==> src/rtl/eth_pcs_rx_block_lock_mlane.sv <==
// Multi-lane PCS receive block lock: each lane independently hunts for a 2-bit sync
// header alignment, requests gearbox slips, and reports lock once a full window is clean.
module eth_pcs_rx_block_lock_mlane #(
    parameter int N_LANES     = 4,
    parameter int SH_VAL_TH   = 64,
    parameter int SH_INVAL_TH = 16,
    parameter int SLIP_WAIT   = 4,
    localparam int W_SYNC     = 2
) (
    input  logic                   i_clk,
    input  logic                   i_reset,
    input  logic [N_LANES-1:0]     i_valid,
    input  logic [N_LANES*W_SYNC-1:0] i_sync_hdr,
    output logic [N_LANES-1:0]     o_slip,
    output logic [N_LANES-1:0]     o_blk_lock,
    output logic                   o_all_lock,
    output logic [N_LANES*8-1:0]   o_slip_cnt,
    output logic [N_LANES*2-1:0]   o_dbg_state
);

    localparam logic [W_SYNC-1:0] SYNC_DATA = 2'b01;
    localparam logic [W_SYNC-1:0] SYNC_CTRL = 2'b10;

    localparam int SH_W  = $clog2(SH_VAL_TH + 1);
    localparam int INV_W = $clog2(SH_INVAL_TH + 1);
    localparam int WT_W  = $clog2(SLIP_WAIT + 1);

    localparam logic [SH_W-1:0]  SH_LAST  = SH_W'(SH_VAL_TH - 1);
    localparam logic [INV_W-1:0] INV_LAST = INV_W'(SH_INVAL_TH - 1);
    localparam logic [WT_W-1:0]  WT_LAST  = WT_W'(SLIP_WAIT - 1);

    typedef enum logic [1:0] {
        ST_LOCK_INIT = 2'd0,
        ST_TEST      = 2'd1,
        ST_SLIP_WAIT = 2'd2
    } state_t;

    if (N_LANES < 1 || N_LANES > 20 || SH_INVAL_TH < 1 || SH_INVAL_TH > SH_VAL_TH || SLIP_WAIT < 1) begin : g_param_check
        $error("eth_pcs_rx_block_lock_mlane: illegal parameter combination");
    end

    logic [N_LANES-1:0] lock_nxt;
    logic               all_lock_q;

    for (genvar g = 0; g < N_LANES; g++) begin : g_lane
        state_t            state_q, state_n;
        logic [SH_W-1:0]   sh_q, sh_n;
        logic [INV_W-1:0]  inv_q, inv_n;
        logic [WT_W-1:0]   wt_q, wt_n;
        logic              lock_q, lock_n;
        logic              slip_q, slip_n;
        logic [7:0]        scnt_q, scnt_n;
        logic [W_SYNC-1:0] hdr;
        logic              hdr_ok;
        logic              vld;

        assign hdr    = i_sync_hdr[W_SYNC*g +: W_SYNC];
        assign vld    = i_valid[g];
        assign hdr_ok = (hdr == SYNC_DATA) || (hdr == SYNC_CTRL);

        always_ff @(posedge i_clk) begin : lane_reg
            if (i_reset) begin
                state_q <= ST_LOCK_INIT;
                sh_q    <= '0;
                inv_q   <= '0;
                wt_q    <= '0;
                lock_q  <= 1'b0;
                slip_q  <= 1'b0;
                scnt_q  <= '0;
            end else begin
                state_q <= state_n;
                sh_q    <= sh_n;
                inv_q   <= inv_n;
                wt_q    <= wt_n;
                lock_q  <= lock_n;
                slip_q  <= slip_n;
                scnt_q  <= scnt_n;
            end
        end

        // Invalid beats a window boundary: an invalid header that reaches the
        // threshold slips even if it is also the last header of the window.
        always_comb begin : lane_next
            state_n = state_q;
            sh_n    = sh_q;
            inv_n   = inv_q;
            wt_n    = wt_q;
            lock_n  = lock_q;
            slip_n  = 1'b0;
            case (state_q)
                ST_LOCK_INIT: begin
                    sh_n    = '0;
                    inv_n   = '0;
                    wt_n    = '0;
                    state_n = ST_TEST;
                end
                ST_TEST: begin
                    if (vld) begin
                        sh_n = sh_q + SH_W'(1);
                        if (!hdr_ok) begin
                            inv_n = inv_q + INV_W'(1);
                        end
                        if (!hdr_ok && (!lock_q || inv_q == INV_LAST)) begin
                            slip_n  = 1'b1;
                            lock_n  = 1'b0;
                            sh_n    = '0;
                            inv_n   = '0;
                            wt_n    = '0;
                            state_n = ST_SLIP_WAIT;
                        end else if (sh_q == SH_LAST) begin
                            lock_n = 1'b1;
                            sh_n   = '0;
                            inv_n  = '0;
                        end
                    end
                end
                ST_SLIP_WAIT: begin
                    if (vld) begin
                        if (wt_q == WT_LAST) begin
                            wt_n    = '0;
                            sh_n    = '0;
                            inv_n   = '0;
                            state_n = ST_TEST;
                        end else begin
                            wt_n = wt_q + WT_W'(1);
                        end
                    end
                end
                default: begin
                    state_n = ST_LOCK_INIT;
                end
            endcase
            scnt_n = (slip_n && scnt_q != 8'hFF) ? scnt_q + 8'd1 : scnt_q;
        end

        logic       slip_o, lock_o;
        logic [7:0] scnt_o;
        logic [1:0] state_o;

        always_comb begin : lane_out
            slip_o  = slip_q;
            lock_o  = lock_q;
            scnt_o  = scnt_q;
            state_o = state_q;
        end

        assign o_slip[g]           = slip_o;
        assign o_blk_lock[g]       = lock_o;
        assign o_slip_cnt[8*g +: 8] = scnt_o;
        assign o_dbg_state[2*g +: 2] = state_o;
        assign lock_nxt[g]         = lock_n;
    end

    // Registered from next-state lock bits so it rises with the last o_blk_lock.
    always_ff @(posedge i_clk) begin : all_lock_reg
        if (i_reset) begin
            all_lock_q <= 1'b0;
        end else begin
            all_lock_q <= &lock_nxt;
        end
    end

    assign o_all_lock = all_lock_q;

endmodule
==> config.mk <==
export PLATFORM = asap7
export DESIGN_NAME = eth_pcs_rx_block_lock_mlane
export DESIGN_NICKNAME = d
export VERILOG_FILES = /design/src/rtl/eth_pcs_rx_block_lock_mlane.sv
export SDC_FILE = /design/constraint.sdc
export NUM_CORES = 1
export LEC_CHECK = 0
export BUFFER_PORTS_ARGS = -buffer_cell BUFx4_ASAP7_75t_R
export CORE_UTILIZATION = 50
export CORNER = BC
export DETAILED_ROUTE_END_ITERATION = 8
export PLACE_DENSITY = 0.71
export SYNTH_ARGS = -nofsm -noshare
export SYNTH_HDL_FRONTEND = slang
export SYNTH_SLANG_ARGS = --single-unit
==> constraint.sdc <==
# times in ps, capacitances in fF
create_clock -name i_clk -period 360 [get_ports i_clk]
set_input_delay 54 -clock i_clk [delete_from_list [all_inputs] [get_ports i_clk]]
set_output_delay 54 -clock i_clk [all_outputs]
set_load 3 [all_outputs]
==> asap7_excerpts/config.mk <==
# Excerpt of asap7/config.mk
# The design's config.mk overrides what is set with ?=.
export DONT_USE_CELLS          = *x1p*_ASAP7* *xp*_ASAP7*
export DONT_USE_CELLS          += SDF* ICG*
export IO_PLACER_H             ?= M4
export IO_PLACER_V             ?= M5
export MIN_ROUTING_LAYER       ?= M2
export MIN_CLK_ROUTING_LAYER   ?= M4
export MAX_ROUTING_LAYER       ?= M7
==> asap7_excerpts/tech.lef <==
# Excerpt of asap7/lef/asap7_tech_1x_201209.lef
LAYER M1
  TYPE ROUTING ;
  DIRECTION VERTICAL ;
  PITCH 0.036 ;
  WIDTH 0.018 ;
END M1
LAYER M2
  TYPE ROUTING ;
  DIRECTION HORIZONTAL ;
  WIDTH 0.018 ;
  PITCH 0.045 0.036 ;
END M2
LAYER M3
  TYPE ROUTING ;
  DIRECTION VERTICAL ;
  PITCH 0.036 ;
  WIDTH 0.018 ;
END M3
LAYER M4
  TYPE ROUTING ;
  DIRECTION HORIZONTAL ;
  PITCH 0.048 ;
  WIDTH 0.024 ;
END M4
LAYER M5
  TYPE ROUTING ;
  DIRECTION VERTICAL ;
  PITCH 0.048 ;
  WIDTH 0.024 ;
END M5
LAYER M6
  TYPE ROUTING ;
  DIRECTION HORIZONTAL ;
  PITCH 0.064 ;
  WIDTH 0.032 ;
END M6
LAYER M7
  TYPE ROUTING ;
  DIRECTION VERTICAL ;
  PITCH 0.064 ;
  WIDTH 0.032 ;
  TYPE ROUTING ;
  DIRECTION VERTICAL ;
END M7
# Excerpt of asap7/lef/asap7sc7p5t_28_R_1x_220121a.lef
SITE asap7sc7p5t
  CLASS CORE ;
  SIZE 0.054 BY 0.270 ;
END asap7sc7p5t
==> asap7_excerpts/setRC.tcl <==
# Excerpt of asap7/setRC.tcl
# kohm/um and fF/um, for estimates until the routed wires are extracted.
set_layer_rc -layer M2 -resistance 4.62311E-02 -capacitance 1.84542E-01
set_layer_rc -layer M3 -resistance 3.63251E-02 -capacitance 1.53955E-01
set_layer_rc -layer M4 -resistance 2.03083E-02 -capacitance 1.89434E-01
set_layer_rc -layer M5 -resistance 1.93005E-02 -capacitance 1.71593E-01
set_layer_rc -layer M6 -resistance 1.18619E-02 -capacitance 1.76146E-01
set_layer_rc -layer M7 -resistance 1.25311E-02 -capacitance 1.47030E-01
set_wire_rc -signal -resistance 3.23151E-02 -capacitance 1.73323E-01
set_wire_rc -clock -resistance 5.13971E-02 -capacitance 1.44549E-01
==> asap7_excerpts/cells.lib <==
/* An excerpt, not the whole library; the values are those that the flow read. Cells: for some kinds
   of gate, the type with the most total area after synthesis of the first run. Some cells of the
   worst setup path after layout of the first run are included. Delay tables are given for some arcs
   of that path. Of an arc's conditions, only those that set its delay on the path are kept. All
   files have the units and conditions of the first. Other cells, attributes and tables are omitted.
   */
/* asap7/lib/NLDM/asap7sc7p5t_AO_RVT_FF_nldm_211120.lib.gz */
library (asap7sc7p5t_AO_RVT_FF_nldm_211120) {
  delay_model : table_lookup;
  capacitive_load_unit (1,ff);
  leakage_power_unit : "1pW";
  time_unit : "1ps";
  voltage_unit : "1V";
  input_threshold_pct_fall : 50;
  input_threshold_pct_rise : 50;
  nom_temperature : 0;
  nom_voltage : 0.77;
  output_threshold_pct_fall : 50;
  output_threshold_pct_rise : 50;
  slew_lower_threshold_pct_fall : 10;
  slew_lower_threshold_pct_rise : 10;
  slew_upper_threshold_pct_fall : 90;
  slew_upper_threshold_pct_rise : 90;
  operating_conditions (PVT_0P77V_0C) {
    process : 1;
    temperature : 0;
    voltage : 0.77;
  }
  lu_table_template (delay_template_7x7_x1) {
    variable_1 : input_net_transition;
    variable_2 : total_output_net_capacitance;
  }
  cell (AO32x1_ASAP7_75t_R) {
    area : 0.11664;
    pin (Y) {
      direction : output;
      function : "(A1 * A2 * A3) + (B1 * B2)";
      timing () {
        related_pin : "B1";
        timing_sense : positive_unate;
        timing_type : combinational;
        when : "(A1 * A2 * !A3 * B2)";
        cell_rise (delay_template_7x7_x1) {
          index_1 ("5, 10, 20, 40, 80, 160, 320");
          index_2 ("0.72, 1.44, 2.88, 5.76, 11.52, 23.04, 46.08");
          values ( \
            "16.8329, 19.613, 24.254, 32.4048, 47.7453, 77.9582, 138.234", \
            "18.3232, 21.0975, 25.7432, 33.883, 49.1919, 79.4527, 139.728", \
            "20.9916, 23.7609, 28.403, 36.5695, 51.9224, 82.1477, 142.43", \
            "25.0875, 27.9222, 32.6875, 40.9668, 56.3739, 86.591, 146.889", \
            "30.5432, 33.4858, 38.3202, 46.7112, 62.3064, 92.6008, 152.949", \
            "37.4331, 40.6787, 45.7846, 54.3027, 69.8692, 100.239, 161.05", \
            "45.7148, 49.4236, 55.0615, 64.0474, 79.7327, 110.122, 170.542" \
          );
        }
      }
    }
    pin (A1) {
      direction : input;
      capacitance : 0.555933;
      rise_capacitance : 0.551033;
      fall_capacitance : 0.555933;
    }
    pin (A2) {
      direction : input;
      capacitance : 0.469737;
      rise_capacitance : 0.469737;
      fall_capacitance : 0.466388;
    }
    pin (A3) {
      direction : input;
      capacitance : 0.517448;
      rise_capacitance : 0.517448;
      fall_capacitance : 0.513832;
    }
    pin (B1) {
      direction : input;
      capacitance : 0.485909;
      rise_capacitance : 0.485159;
      fall_capacitance : 0.485909;
    }
    pin (B2) {
      direction : input;
      capacitance : 0.443089;
      rise_capacitance : 0.443089;
      fall_capacitance : 0.437955;
    }
  }
}
/* asap7/lib/NLDM/asap7sc7p5t_INVBUF_RVT_FF_nldm_220122.lib.gz */
library (asap7sc7p5t_INVBUF_RVT_FF_nldm_211120) {
  cell (INVx1_ASAP7_75t_R) {
    area : 0.04374;
    leakage_power () {
      value : 32.6162;
    }
    pin (Y) {
      direction : output;
      function : "!A";
    }
    pin (A) {
      direction : input;
      capacitance : 0.683716;
      rise_capacitance : 0.683678;
      fall_capacitance : 0.683716;
    }
  }
}
/* asap7/lib/NLDM/asap7sc7p5t_OA_RVT_FF_nldm_211120.lib.gz */
library (asap7sc7p5t_OA_RVT_FF_nldm_211120) {
  lu_table_template (delay_template_7x7_x1) {
    variable_1 : input_net_transition;
    variable_2 : total_output_net_capacitance;
  }
  cell (OA21x2_ASAP7_75t_R) {
    area : 0.10206;
    leakage_power () {
      value : 118.393;
    }
    pin (Y) {
      direction : output;
      function : "(A1 * B) + (A2 * B)";
    }
    pin (A1) {
      direction : input;
      capacitance : 0.618357;
      rise_capacitance : 0.61012;
      fall_capacitance : 0.618357;
    }
    pin (A2) {
      direction : input;
      capacitance : 0.64849;
      rise_capacitance : 0.64849;
      fall_capacitance : 0.648421;
    }
    pin (B) {
      direction : input;
      capacitance : 0.636321;
      rise_capacitance : 0.636321;
      fall_capacitance : 0.629252;
    }
  }
  cell (OAI21x1_ASAP7_75t_R) {
    area : 0.11664;
    pin (Y) {
      direction : output;
      function : "(!A1 * !A2) + (!B)";
      timing () {
        related_pin : "A2";
        timing_sense : negative_unate;
        timing_type : combinational;
        cell_rise (delay_template_7x7_x1) {
          index_1 ("5, 10, 20, 40, 80, 160, 320");
          index_2 ("0.72, 1.44, 2.88, 5.76, 11.52, 23.04, 46.08");
          values ( \
            "7.62249, 9.5004, 13.1941, 20.5259, 35.1274, 64.3086, 122.646", \
            "8.79694, 10.7015, 14.4116, 21.754, 36.3768, 65.5727, 123.861", \
            "10.6223, 12.7978, 16.8088, 24.1873, 38.8103, 68.0325, 126.366", \
            "13.2696, 15.9262, 20.5735, 28.794, 43.4584, 72.717, 131.206", \
            "17.2274, 20.5181, 26.2519, 36.0986, 52.9224, 82.4706, 140.835", \
            "23.354, 27.4966, 34.5892, 46.7621, 66.4664, 100.974, 160.968", \
            "32.9131, 38.2257, 47.4283, 62.7154, 87.3468, 128.026, 197.173" \
          );
        }
      }
    }
    pin (A1) {
      direction : input;
      capacitance : 1.23921;
      rise_capacitance : 1.23921;
      fall_capacitance : 1.22492;
    }
    pin (A2) {
      direction : input;
      capacitance : 1.07892;
      rise_capacitance : 1.07761;
      fall_capacitance : 1.07892;
    }
    pin (B) {
      direction : input;
      capacitance : 1.37889;
      rise_capacitance : 1.37827;
      fall_capacitance : 1.37889;
    }
  }
}
/* asap7/lib/NLDM/asap7sc7p5t_SIMPLE_RVT_FF_nldm_211120.lib.gz */
library (asap7sc7p5t_SIMPLE_RVT_FF_nldm_250407) {
  cell (AND3x1_ASAP7_75t_R) {
    area : 0.08748;
    cell_leakage_power : 64.4823;
    leakage_power () {
      value : 64.4823;
    }
    pin (Y) {
      direction : output;
      function : "(A * B * C)";
    }
    pin (A) {
      direction : input;
      capacitance : 0.653322;
      rise_capacitance : 0.652422;
      fall_capacitance : 0.653322;
    }
    pin (B) {
      direction : input;
      capacitance : 0.612447;
      rise_capacitance : 0.612447;
      fall_capacitance : 0.601276;
    }
    pin (C) {
      direction : input;
      capacitance : 0.645417;
      rise_capacitance : 0.645417;
      fall_capacitance : 0.633478;
    }
  }
}
/* asap7/lib/NLDM/asap7sc7p5t_SEQ_RVT_FF_nldm_220123.lib */
library (asap7sc7p5t_SEQ_RVT_FF_nldm_220123) {
  lu_table_template (delay_template_7x7) {
    variable_1 : input_net_transition;
    variable_2 : total_output_net_capacitance;
  }
  cell (DFFHQNx1_ASAP7_75t_R) {
    area : 0.2916;
    leakage_power () {
      value : 150.698;
    }
    pin (QN) {
      direction : output;
      function : "IQN";
      timing () {
        related_pin : "CLK";
        timing_sense : non_unate;
        timing_type : rising_edge;
        cell_rise (delay_template_7x7) {
          index_1 ("5, 10, 20, 40, 80, 160, 320");
          index_2 ("0.72, 1.44, 2.88, 5.76, 11.52, 23.04, 46.08");
          values ( \
            "33.7549, 37.0862, 42.5329, 51.6495, 67.6078, 98.0141, 158.312", \
            "35.3278, 38.6193, 44.0722, 53.2093, 69.1807, 99.5755, 159.863", \
            "37.8917, 41.225, 46.6707, 55.7888, 71.7458, 102.15, 162.447", \
            "41.5975, 44.9369, 50.3807, 59.4977, 75.4545, 105.863, 166.15", \
            "46.4214, 49.7606, 55.2055, 64.3239, 80.2705, 110.691, 170.977", \
            "52.6827, 56.0193, 61.4665, 70.5944, 86.5556, 116.977, 177.287", \
            "60.1412, 63.481, 68.9239, 78.0464, 94.0076, 124.42, 184.711" \
          );
        }
      }
    }
    pin (CLK) {
      direction : input;
      capacitance : 0.52201;
      rise_capacitance : 0.517449;
      fall_capacitance : 0.52201;
    }
    pin (D) {
      direction : input;
      capacitance : 0.62135;
      rise_capacitance : 0.62135;
      fall_capacitance : 0.619256;
    }
    ff (IQN,IQNN) {
      clocked_on : "CLK";
      next_state : "!D";
    }
  }
}
Yosys cells after proc, flatten, opt, wreduce, memory -nomap -nowiden. Cells that the tools add are included. W data, S select, Z words.

$add $sub $neg: 16. Eq/ne operators: 52. Mux-type cells: 120. Reduce and logical (&&, ||, !) cells: 49.

Operator list (number): $mux W7 (20); $mux W5 (24); $pmux W7 S3 (4); $pmux W5 S3 (4); $reduce_and A4 Y1 (13); $mux W3 (16); $pmux W3 S3 (4); $add A8 B1 Y8 const B (4); $mux W2 (16); $ne A2 B2 Y1 const B (16); $ne A8 B8 Y1 const B (4); $add A7 B1 Y7 const B (4); $eq A7 B6 Y1 const B (4); $mux W1 (28); $pmux W2 S3 (4); $add A5 B1 Y5 const B (4); $eq A5 B4 Y1 const B (4); $reduce_and A5 Y1 (4); $eq A2 B1 Y1 const B (8); $eq A2 B2 Y1 const B (8); $ne A4 B4 Y1 const B (4); $add A3 B1 Y3 const B (4); $eq A3 B2 Y1 const B (4); $reduce_bool A3 Y1 (4); 4 further kinds (28).

Flip-flop bits (word level): 109. Output and inout bits: 49. Logic and storage cells: 266.

Depth between registers and ports, before layout. Gate-level depths: netlist of the first run.

Depth after elaboration: 8. Depth in mapped cells: 7.

Least setup slack after synthesis of the first run. Ideal clock, no wire load.

Kind: input-to-reg. Start point: input i_valid[3]. End point: register g_lane[3].sh_q[4]. Data arrival time: 192.2 ps. Data required time: 344.9 ps. Path slack: 152.7 ps. Stages: 7. Path buffers: 2. Cell sequence: BUFx2 -> OR2x2 -> AO32x1 -> BUFx2 -> AND4x1 -> XNOR2x2 -> AND2x2.

Cells in the longest elaborated chain, start to end: 2. Elaborated cells on any way between the ends: 3. Those cells by class: 2 x eq/ne; 1 x reduce/logical.

RTL lines: from (decl) (RTL line 12) `input logic [N_LANES-1:0] i_valid,`; $ne A2 B2 Y1 (no source line); $reduce_and A4 Y1 (no source line) *; to (signal assigned) (RTL line 72) `sh_q <= sh_n;`; to (decl) (RTL line 47) `logic [SH_W-1:0] sh_q, sh_n;`.

Mark *: on every way between the ends. The rest lies on a longest branch, timed or not. A chain may end at the register's enable or synchronous reset.

Final worst setup path of the first run.
Start point: register g_lane[0].state_q[0]. End point: register g_lane[0].inv_q[3].

Cells in the longest elaborated chain, start to end: 3. Elaborated cells on any way between the ends: 10. Those cells by class: 6 x eq/ne; 1 x mux; 3 x reduce/logical.

RTL lines: from (decl) (RTL line 46) `state_t state_q, state_n;`; from (signal assigned) (RTL line 71) `state_q <= state_n;`; $eq A2 B1 Y1 (tied with other cells) (RTL line 90) `case (state_q)`; $ne A4 B4 Y1 (no source line) (tied with other cells); $reduce_and A5 Y1 (no source line); to (signal assigned) (RTL line 73) `inv_q <= inv_n;`; to (decl) (RTL line 48) `logic [INV_W-1:0] inv_q, inv_n;`.

Parallel ways exist; a longest one is shown, timed or not.

The excerpt's cells in the synthesized netlist of the first run.
Cells by type: DFFHQNx1 (number 109, area 31.784 µm²); AND3x1 (number 54, area 4.724 µm²); INVx1 (number 103, area 4.505 µm²); OA21x2 (number 44, area 4.491 µm²); OAI21x1 (number 31, area 3.616 µm²); AO32x1 (number 9, area 1.050 µm²); other types (33) (number 336, area 34.176 µm²); total (number 686, area 84.345 µm²).

Worst setup path after layout of the first run, arc by arc. Extracted parasitics: loads include the wires, and delays are computed at the effective capacitance, not at the whole load.

Kind: reg-to-reg. Launch clock arrival: 49.0 ps.

Arcs: DFFHQNx1 (arc CLK to QN, transitions rise to rise, wire delay to the input 0.0 ps, input transition 20.7 ps, output load 5.17 fF, cell delay 53.7 ps); OR2x2 (arc A to Y, transitions rise to rise, wire delay to the input 0.6 ps, input transition 40.1 ps, output load 2.69 fF, cell delay 25.1 ps); AO32x1 (arc B1 to Y, transitions rise to rise, wire delay to the input 0.1 ps, input transition 12.2 ps, output load 14.38 fF, cell delay 55.0 ps); OAI21x1 (arc B to Y, transitions rise to fall, wire delay to the input 4.5 ps, input transition 95.5 ps, output load 7.63 fF, cell delay 41.1 ps); OAI21x1 (arc A2 to Y, transitions fall to rise, wire delay to the input 0.7 ps, input transition 57.3 ps, output load 0.71 fF, cell delay 14.9 ps); AND4x1 (arc D to Y, transitions rise to rise, wire delay to the input 0.1 ps, input transition 17.4 ps, output load 0.87 fF, cell delay 23.5 ps).

Data arrival time: 268.3 ps. Data required time: 402.1 ps. Path slack: 133.8 ps.

==> results.sh, run 1 <==
export IMPL_outcome="finished clean"
export IMPL_cts_sinks=109
export IMPL_core_um2=164
export IMPL_cellPowerDensity_nw_per_um2=9260
export IMPL_cts_buffers=9
export IMPL_critPathMaxFanout=14
export IMPL_grt_pass1_vias=5614
export IMPL_holdCritStartpoint="i_valid[2]"
export IMPL_p_clk_share_pct=27.9
export IMPL_fp_dieW_um=15.0
export IMPL_finalCritPeriodShare_pct=62.8
export IMPL_placed_area_um2=90.6
export IMPL_tns_ps=0
export IMPL_fmax_mhz=4420
export IMPL_row_count=47
export IMPL_grt_total_usage_pct=7.91
export IMPL_dr_pass1_iters=3
export IMPL_synth_top_area_share_pct=37.7
export IMPL_wl_m2_um=592
export IMPL_maxCapViolCount=0
export IMPL_globalRoute_totalOverflow=0
export IMPL_nets=737
export IMPL_reg2reg_depth=5
export IMPL_crit_type="reg -> reg"
export IMPL_maxSlewHeadroom_pct=70.1
export IMPL_dieHeight_um=15.0
export IMPL_gp_congestion=0.539
export IMPL_htreeDepth=3
export IMPL_synth_area_leaders="DFFHQNx1, AND3x1, INVx1, OA21x2, OR3x1"
export IMPL_power_total_mw=0.853
export IMPL_cts_clk_slew_worst_paths_ps=21
export IMPL_hold_class="in -> reg"
export IMPL_cts_tree="built"
export IMPL_r2r_end="g_lane[0].inv_q[3]$_SDFFE_PP0P_"
export IMPL_clock_skew_ps=4.12
export IMPL_worstPathArrival_ps=268
export IMPL_p_sw_share_pct=27.2
export IMPL_worstSetupStartpointType="register"
export IMPL_p_leak_nw=57.7
export IMPL_viasPerCell=7.27
export IMPL_area_growth_pct=9.21
export IMPL_start_util_pct=51.3
export IMPL_synth_warnings=1
export IMPL_drive_above_1_share_pct=29.9
export IMPL_min_to="g_lane[2].state_o[1]$_SDFFE_PP0P_"
export IMPL_fin_crit_ps=226
export IMPL_dr_first_iter_drc_count=165
export IMPL_place_ws_ps=118
export IMPL_tightest_slew_ps=95.7
export IMPL_pin_count=63
export IMPL_wl_per_cell_um=1.75
export IMPL_reg2reg_slack_ps=134
export IMPL_seq_area_frac_synth_pct=37.7
export IMPL_wl_m4_um=77
export IMPL_synth_cells=686
export IMPL_holdPathStages=3
export IMPL_drv_slew=0
export IMPL_p_int_mw=0.620
export IMPL_vias=5958
export IMPL_synth_cell_types=39
export IMPL_ir_drop_v=0.00287
export IMPL_synth_seq_cells=109
export IMPL_timing_rr_start="g_lane[0].state_o[0]$_SDFFE_PP0P_"
export IMPL_grt_pass1_wl_um=2440
export IMPL_post_cts_setup_buffer_count=0
export IMPL_combPwrFrac_pct=15.8
export IMPL_required_ps=402
export IMPL_clkLatencyLatePin_ps=50
export IMPL_io_buffers=62
export IMPL_setup_viol=0
export IMPL_dr_wl_m3_um=737
export IMPL_layout_setup_ws_ps=134
export IMPL_synth_nets=700
export IMPL_clk_path_buf_depth=2
export IMPL_hold_viol=0
export IMPL_cts_hold_buf=0
export IMPL_final_common_cell="DFFHQNx1"
export IMPL_fp_dieArea_um2=225
export IMPL_finish_utilization_pct=56.0
export IMPL_switchingPower_mw=0.232
export IMPL_postSynthAreaPerCell_um2=0.123
export IMPL_grt_setup_unrepaired="no"
export IMPL_dp_hpwl_um=1040
export IMPL_post_route_drc_count=0
export IMPL_finalWirelength_um=1440
export IMPL_cts_root_buf="BUFx4"
export IMPL_antenna_left=0
export IMPL_cts_resized=0
export IMPL_yosys_area_top_type="DFFHQNx1"
export IMPL_pwr_share_seq_pct=56.3
export IMPL_grt_max_degree=44
export IMPL_startpoint="g_lane[0].state_o[0]$_SDFFE_PP0P_"
export IMPL_n_antenna_cell=0
export IMPL_netlist_area_um2=84.3
export IMPL_final_cell_mix="DFFHQNx1, INVx1, BUFx4"
export IMPL_final_design_area_no_fill_um2=92.1
export IMPL_end_kind="register"
## power by group through the flow
| stage | sequential (mW) | combinational [mW] | clock, mW |
|---|---|---|---|
| after floorplan | 0.495 | 0.120 | 0 |
| after global placement | 0.498 | 0.133 | 0 |
| after detailed placement | 0.499 | 0.135 | 0 |
| after CTS | 0.480 | 0.135 | 0.242 |
| after global routing | 0.481 | 0.141 | 0.254 |
| final | 0.480 | 0.135 | 0.237 |
## state kept, by name, summed over array words and instances, names as in the netlist
register / count
g_lane.scnt_o: 32
g_lane.sh_q: 28
g_lane.inv_q: 20
g_lane.wt_q: 12
g_lane.state_o: 8
g_lane.lock_o: 4
g_lane.slip_o: 4
o_all_lock: 1
## worst max-delay path, cell delays in order (launching register included)
cell	delay, ps
DFFHQNx1	54
OR2x2	25
AO32x1	55
OAI21x1	41
OAI21x1	15
AND4x1	23
## logic make-up after synthesis
group                    count (synthesis)  share of synthesized area (%)
AND/OR/NAND/NOR                        256                           28.7
AO/OA/AOI/OAI                          163                           22.0
XOR/XNOR                                11                           2.09
adder cells (fa/ha/maj)                  3                          0.467
flip-flops                             109                           37.7
buffers and inverters                  144                           9.06
## layer usage
layer / track usage (%) / share of wire (%) / vias to the layer above
M7: 0 / 0 / -
M5: 1.75 / 2.2 / 0
M3: 16.4 / 51 / 228
M2: 17.7 / 41 / 3235
M4: 2.48 / 5.4 / 45
M6: 0 / 0 / 0
M1: - / - / 2450
## worst max-delay path by stage
stage	endpoint	slack, ps	depth (start not counted)
6_report	g_lane[0].inv_q[3]$_SDFFE_PP0P_	134	5
5_1_grt	g_lane[0].inv_q[2]$_SDFFE_PP0P_	127	5
4_1_cts	g_lane[2].scnt_o[4]$_SDFFE_PP0P_	137	5
3_5_place_dp	g_lane[0].inv_q[3]$_SDFFE_PP0P_	118	6
3_3_place_gp	g_lane[0].inv_q[1]$_SDFFE_PP0P_	123	6
2_1_floorplan	g_lane[3].sh_q[4]$_SDFFE_PP0P_	153	7
## synthesized netlist by cell type
cell      number
AND3x1        54
AOI221x1       2
AND5x1        12
AOI211x1       4
OR2x2         21
OA31x2         1
XOR2x2         6
OAI21x1       31
OR4x1         23
NAND2x1        9
AO21x2         1
BUFx4          1
AND2x4         1
OR3x2          5
NOR2x1        35
BUFx6f         1
OR5x1          8
AND4x1        11
AOI22x1        1
XNOR2x2        5
AO22x1         1
OA211x2       21
AOI21x1       15
AND2x2        23
MAJx2          3
AO21x1        29
BUFx3          6
BUFx2         30
AO211x2        1
OR3x4          1
NOR3x1         5
INVx2          3
DFFHQNx1     109
NAND3x1        3
OA21x2        44
INVx1        103
AO31x2         3
OR3x1         45
AO32x1         9
## metrics by stage
step | instances | hold slack (ps)
after floorplan | 686 | 35.2
after global placement | 806 | 36.4
after detailed placement | 806 | 36.9
after CTS | 820 | 28.1
after global routing | 820 | 27.0
final | 820 | 29.8
## cell type report
| cell class | count | area (um^2) |
|---|---|---|
| Inverter | 106 | 4.68 |
| Clock buffer | 13 | 1.41 |
| Clock inverter | 1 | 0.0729 |
| Tap cell | 94 | 2.74 |
| Fill cell | 869 | 72.3 |
| Multi-Input combinational cell | 433 | 44.9 |
| Sequential cell | 109 | 31.8 |
| Timing Repair Buffer | 64 | 6.50 |
Note: power is estimated with default switching activity, not from simulation.
==> run 2, diff against run 1 <==
--- a/config.mk
+++ b/config.mk
@@ -5,11 +5,12 @@
 export SDC_FILE = /design/constraint.sdc
 export NUM_CORES = 1
 export LEC_CHECK = 0
+export ABC_AREA = 1
 export BUFFER_PORTS_ARGS = -buffer_cell BUFx4_ASAP7_75t_R
 export CORE_UTILIZATION = 50
 export CORNER = BC
 export DETAILED_ROUTE_END_ITERATION = 8
-export PLACE_DENSITY = 0.71
+export PLACE_DENSITY = 0.73
 export SYNTH_ARGS = -nofsm -noshare
 export SYNTH_HDL_FRONTEND = slang
 export SYNTH_SLANG_ARGS = --single-unit
==> constraint.sdc (replaced) <==
# times in ps, capacitances in fF
create_clock -name i_clk -period 190 [get_ports i_clk]
set_input_delay 28.5 -clock i_clk [delete_from_list [all_inputs] [get_ports i_clk]]
set_output_delay 28.5 -clock i_clk [all_outputs]
set_load 3 [all_outputs]
==> run 2 against run 1 <==
Via count increased by 3.0%. Global-route usage down 0.12 points. Clock power grew 140%. Clock-buffer cell count shrank 3. Flip-flop and latch count unchanged. Critical endpoint is now g_lane[0].sh_q[5]$_SDFFE_PP0P_. Largest cell class unchanged. Highest routed layer unchanged.
==> results.sh, run 2 <==
export IMPL_postSynthAreaPerCell_um2=0.128
export IMPL_async_reset_ff_share_pct=0
export IMPL_synth_top_area_share_pct=32.4
export IMPL_worstPathArrival_ps=225
export IMPL_setup_viol=0
export IMPL_row_count=51
export IMPL_synth_most_common_cell="DFFHQNx1"
export IMPL_cts_root_buf="BUFx4"
export IMPL_grt_total_usage_pct=7.80
export IMPL_synth_area_leaders="DFFHQNx1, NOR2x1, NAND2x1, AOI21x1, OAI21x1"
export IMPL_yosys_area_top_type="DFFHQNx1"
export IMPL_fp_dieArea_um2=256
export IMPL_multi_input_area_um2=59.0
export IMPL_fmax_mhz=5340
export IMPL_placed_area_um2=109
export IMPL_tns_ps=0
export IMPL_layout_setup_ws_ps=2.84
export IMPL_yosys_top_cells_count="DFFHQNx1, NOR2x1, INVx1"
export IMPL_end_kind="register"
export IMPL_post_route_drc_count=0
export IMPL_netlist_area_um2=98.1
export IMPL_synth_cell_types=32
export IMPL_n_antenna_cell=0
export IMPL_dr_pass1_iters=4
export IMPL_synth_nets=783
export IMPL_gp_congestion=0.533
export IMPL_wl_per_cell_um=1.64
export IMPL_final_common_cell="DFFHQNx1"
export IMPL_hold_class="in -> reg"
export IMPL_antenna_left=0
export IMPL_finish_utilization_pct=58.2
export IMPL_cts_buffers=9
export IMPL_maxSlewHeadroom_pct=73.8
export IMPL_pin_count=63
export IMPL_clock_skew_ps=4.92
export IMPL_ir_drop_v=0.00758
export IMPL_core_um2=192
export IMPL_critPathMaxFanout=5
export IMPL_vias=6135
export IMPL_finalWirelength_um=1590
export IMPL_hold_viol=0
export IMPL_dr_first_iter_drc_count=96
export IMPL_final_design_area_no_fill_um2=112
export IMPL_synth_adder_area_share_pct=0.535
export IMPL_p_leak_nw=71.0
export IMPL_clk_path_buf_depth=2
export IMPL_nets=874
export IMPL_synth_seq_cells=109
export IMPL_clkLatencyLatePin_ps=53
export IMPL_synthXorXnorAreaFrac_pct=6.88
export IMPL_dieHeight_um=16.0
export IMPL_seq_area_frac_synth_pct=32.4
export IMPL_cellPowerDensity_nw_per_um2=18400
export IMPL_outcome="finished clean"
export IMPL_finalCritPeriodShare_pct=98.5
export IMPL_viasPerCell=6.34
export IMPL_maxCapViolCount=0
export IMPL_ys_flop_type="DFFHQNx1"
export IMPL_dp_cells=942
export IMPL_synth_warnings=1
export IMPL_synth_comb_area_leader="simple AND/OR/NAND/NOR gates"
export IMPL_cts_clk_slew_worst_paths_ps=28
export IMPL_globalRoute_totalOverflow=0
export IMPL_grt_max_degree=37
export IMPL_htreeDepth=3
export IMPL_crit_type="reg -> reg"
export IMPL_required_ps=228
export IMPL_start_util_pct=51.1
export IMPL_synth_compound_area_share_pct=18.3
export IMPL_fin_crit_ps=187
export IMPL_drv_slew=0
export IMPL_synth_simple_area_share_pct=34.4
export IMPL_area_growth_pct=13.8
export IMPL_power_total_mw=2.05
export IMPL_hold_slack_ps=8.70
export IMPL_cts_sinks=109
export IMPL_io_buffers=62
export IMPL_final_cell_mix="DFFHQNx1, NOR2x1, INVx1"
export IMPL_worstSetupStartpointType="register"
export IMPL_cts_tree="built"
export IMPL_place_ws_ps=3.23
export IMPL_nFillCells=1001
export IMPL_post_layout_nonfiller_instances=967
export IMPL_largest_register_ff_count=32
export IMPL_fp_dieW_um=16.0
export IMPL_dp_hpwl_um=1270
export IMPL_synth_cells=769
export IMPL_grt_pass1_wl_um=2710
export IMPL_grt_setup_unrepaired="yes"
export IMPL_drive_above_1_share_pct=31.3
export IMPL_grt_pass1_vias=6095
export IMPL_seqCellArea_um2=31.8
export IMPL_tightest_slew_ps=84.0
## run 2: routing by layer
metal | track usage (%) | vias to the layer above | wire length (um) | part of all wire (%)
M1 | - | 2596 | - | -
M2 | 17.2 | 3303 | 645 | 41
M3 | 16.6 | 192 | 819 | 52
M4 | 1.74 | 44 | 82 | 5.2
M5 | 2.13 | 0 | 42 | 2.6
M6 | 0 | 0 | 0 | 0
M7 | 0 | - | 0 | 0
## run 2: worst paths after layout
kind | to | depth (start not counted) | slack [ps] | start
min reg2reg | g_lane[2].wt_q[2]$_SDFFE_PP0P_ | 1 | 37 | g_lane[2].wt_q[2]$_SDFFE_PP0P_
min | g_lane[2].wt_q[0]$_SDFFE_PP0P_ | 4 | 9 | i_valid[2]
max | g_lane[0].sh_q[5]$_SDFFE_PP0P_ | 8 | 3 | g_lane[0].inv_q[1]$_SDFFE_PP0P_
max reg2reg | g_lane[0].sh_q[5]$_SDFFE_PP0P_ | 8 | 3 | g_lane[0].inv_q[1]$_SDFFE_PP0P_
## run 2: final cells by class
class                           instances  share of cell area (%)
Clock inverter                          6                   0.640
Multi-Input combinational cell        525                    52.9
Inverter                              109                    4.62
Sequential cell                       109                    28.5
Tap cell                              102                    2.66
Clock buffer                           10                    1.21
Timing Repair Buffer                  106                    9.46
## run 2: worst max-delay path: stages (launching register included)
cell	delay, ps
DFFHQNx1	51
NOR2x2	16
NAND2x1	16
OAI21x1	12
NAND2x2	15
NAND2x2	13
BUFx3	18
OR3x1	21
AOI21x1	9
## run 2: logic make-up (layout without fill, tap and decap cells)
kind of cell | after synthesis | count (layout)
and+or+nand+nor | 317 | 317
AOI/OAI and AO/OA | 162 | 162
buffers and inverters | 135 | 231
DFF | 109 | 109
xor gates and xnor gates | 42 | 42
adders and majority gates | 4 | 4
## run 2: power by group
group / internal, mW / switching [mW]
clock network: 0.218 / 0.342
logic: 0.223 / 0.328
registers: 0.906 / 0.0346
## run 2: repair_timing
item,CTS,global route
hold buffers,1,1
hold endpoints to repair,1,1
endpoints found under the setup margin,0,16
gates resized for setup,0,3
setup buffers,0,7
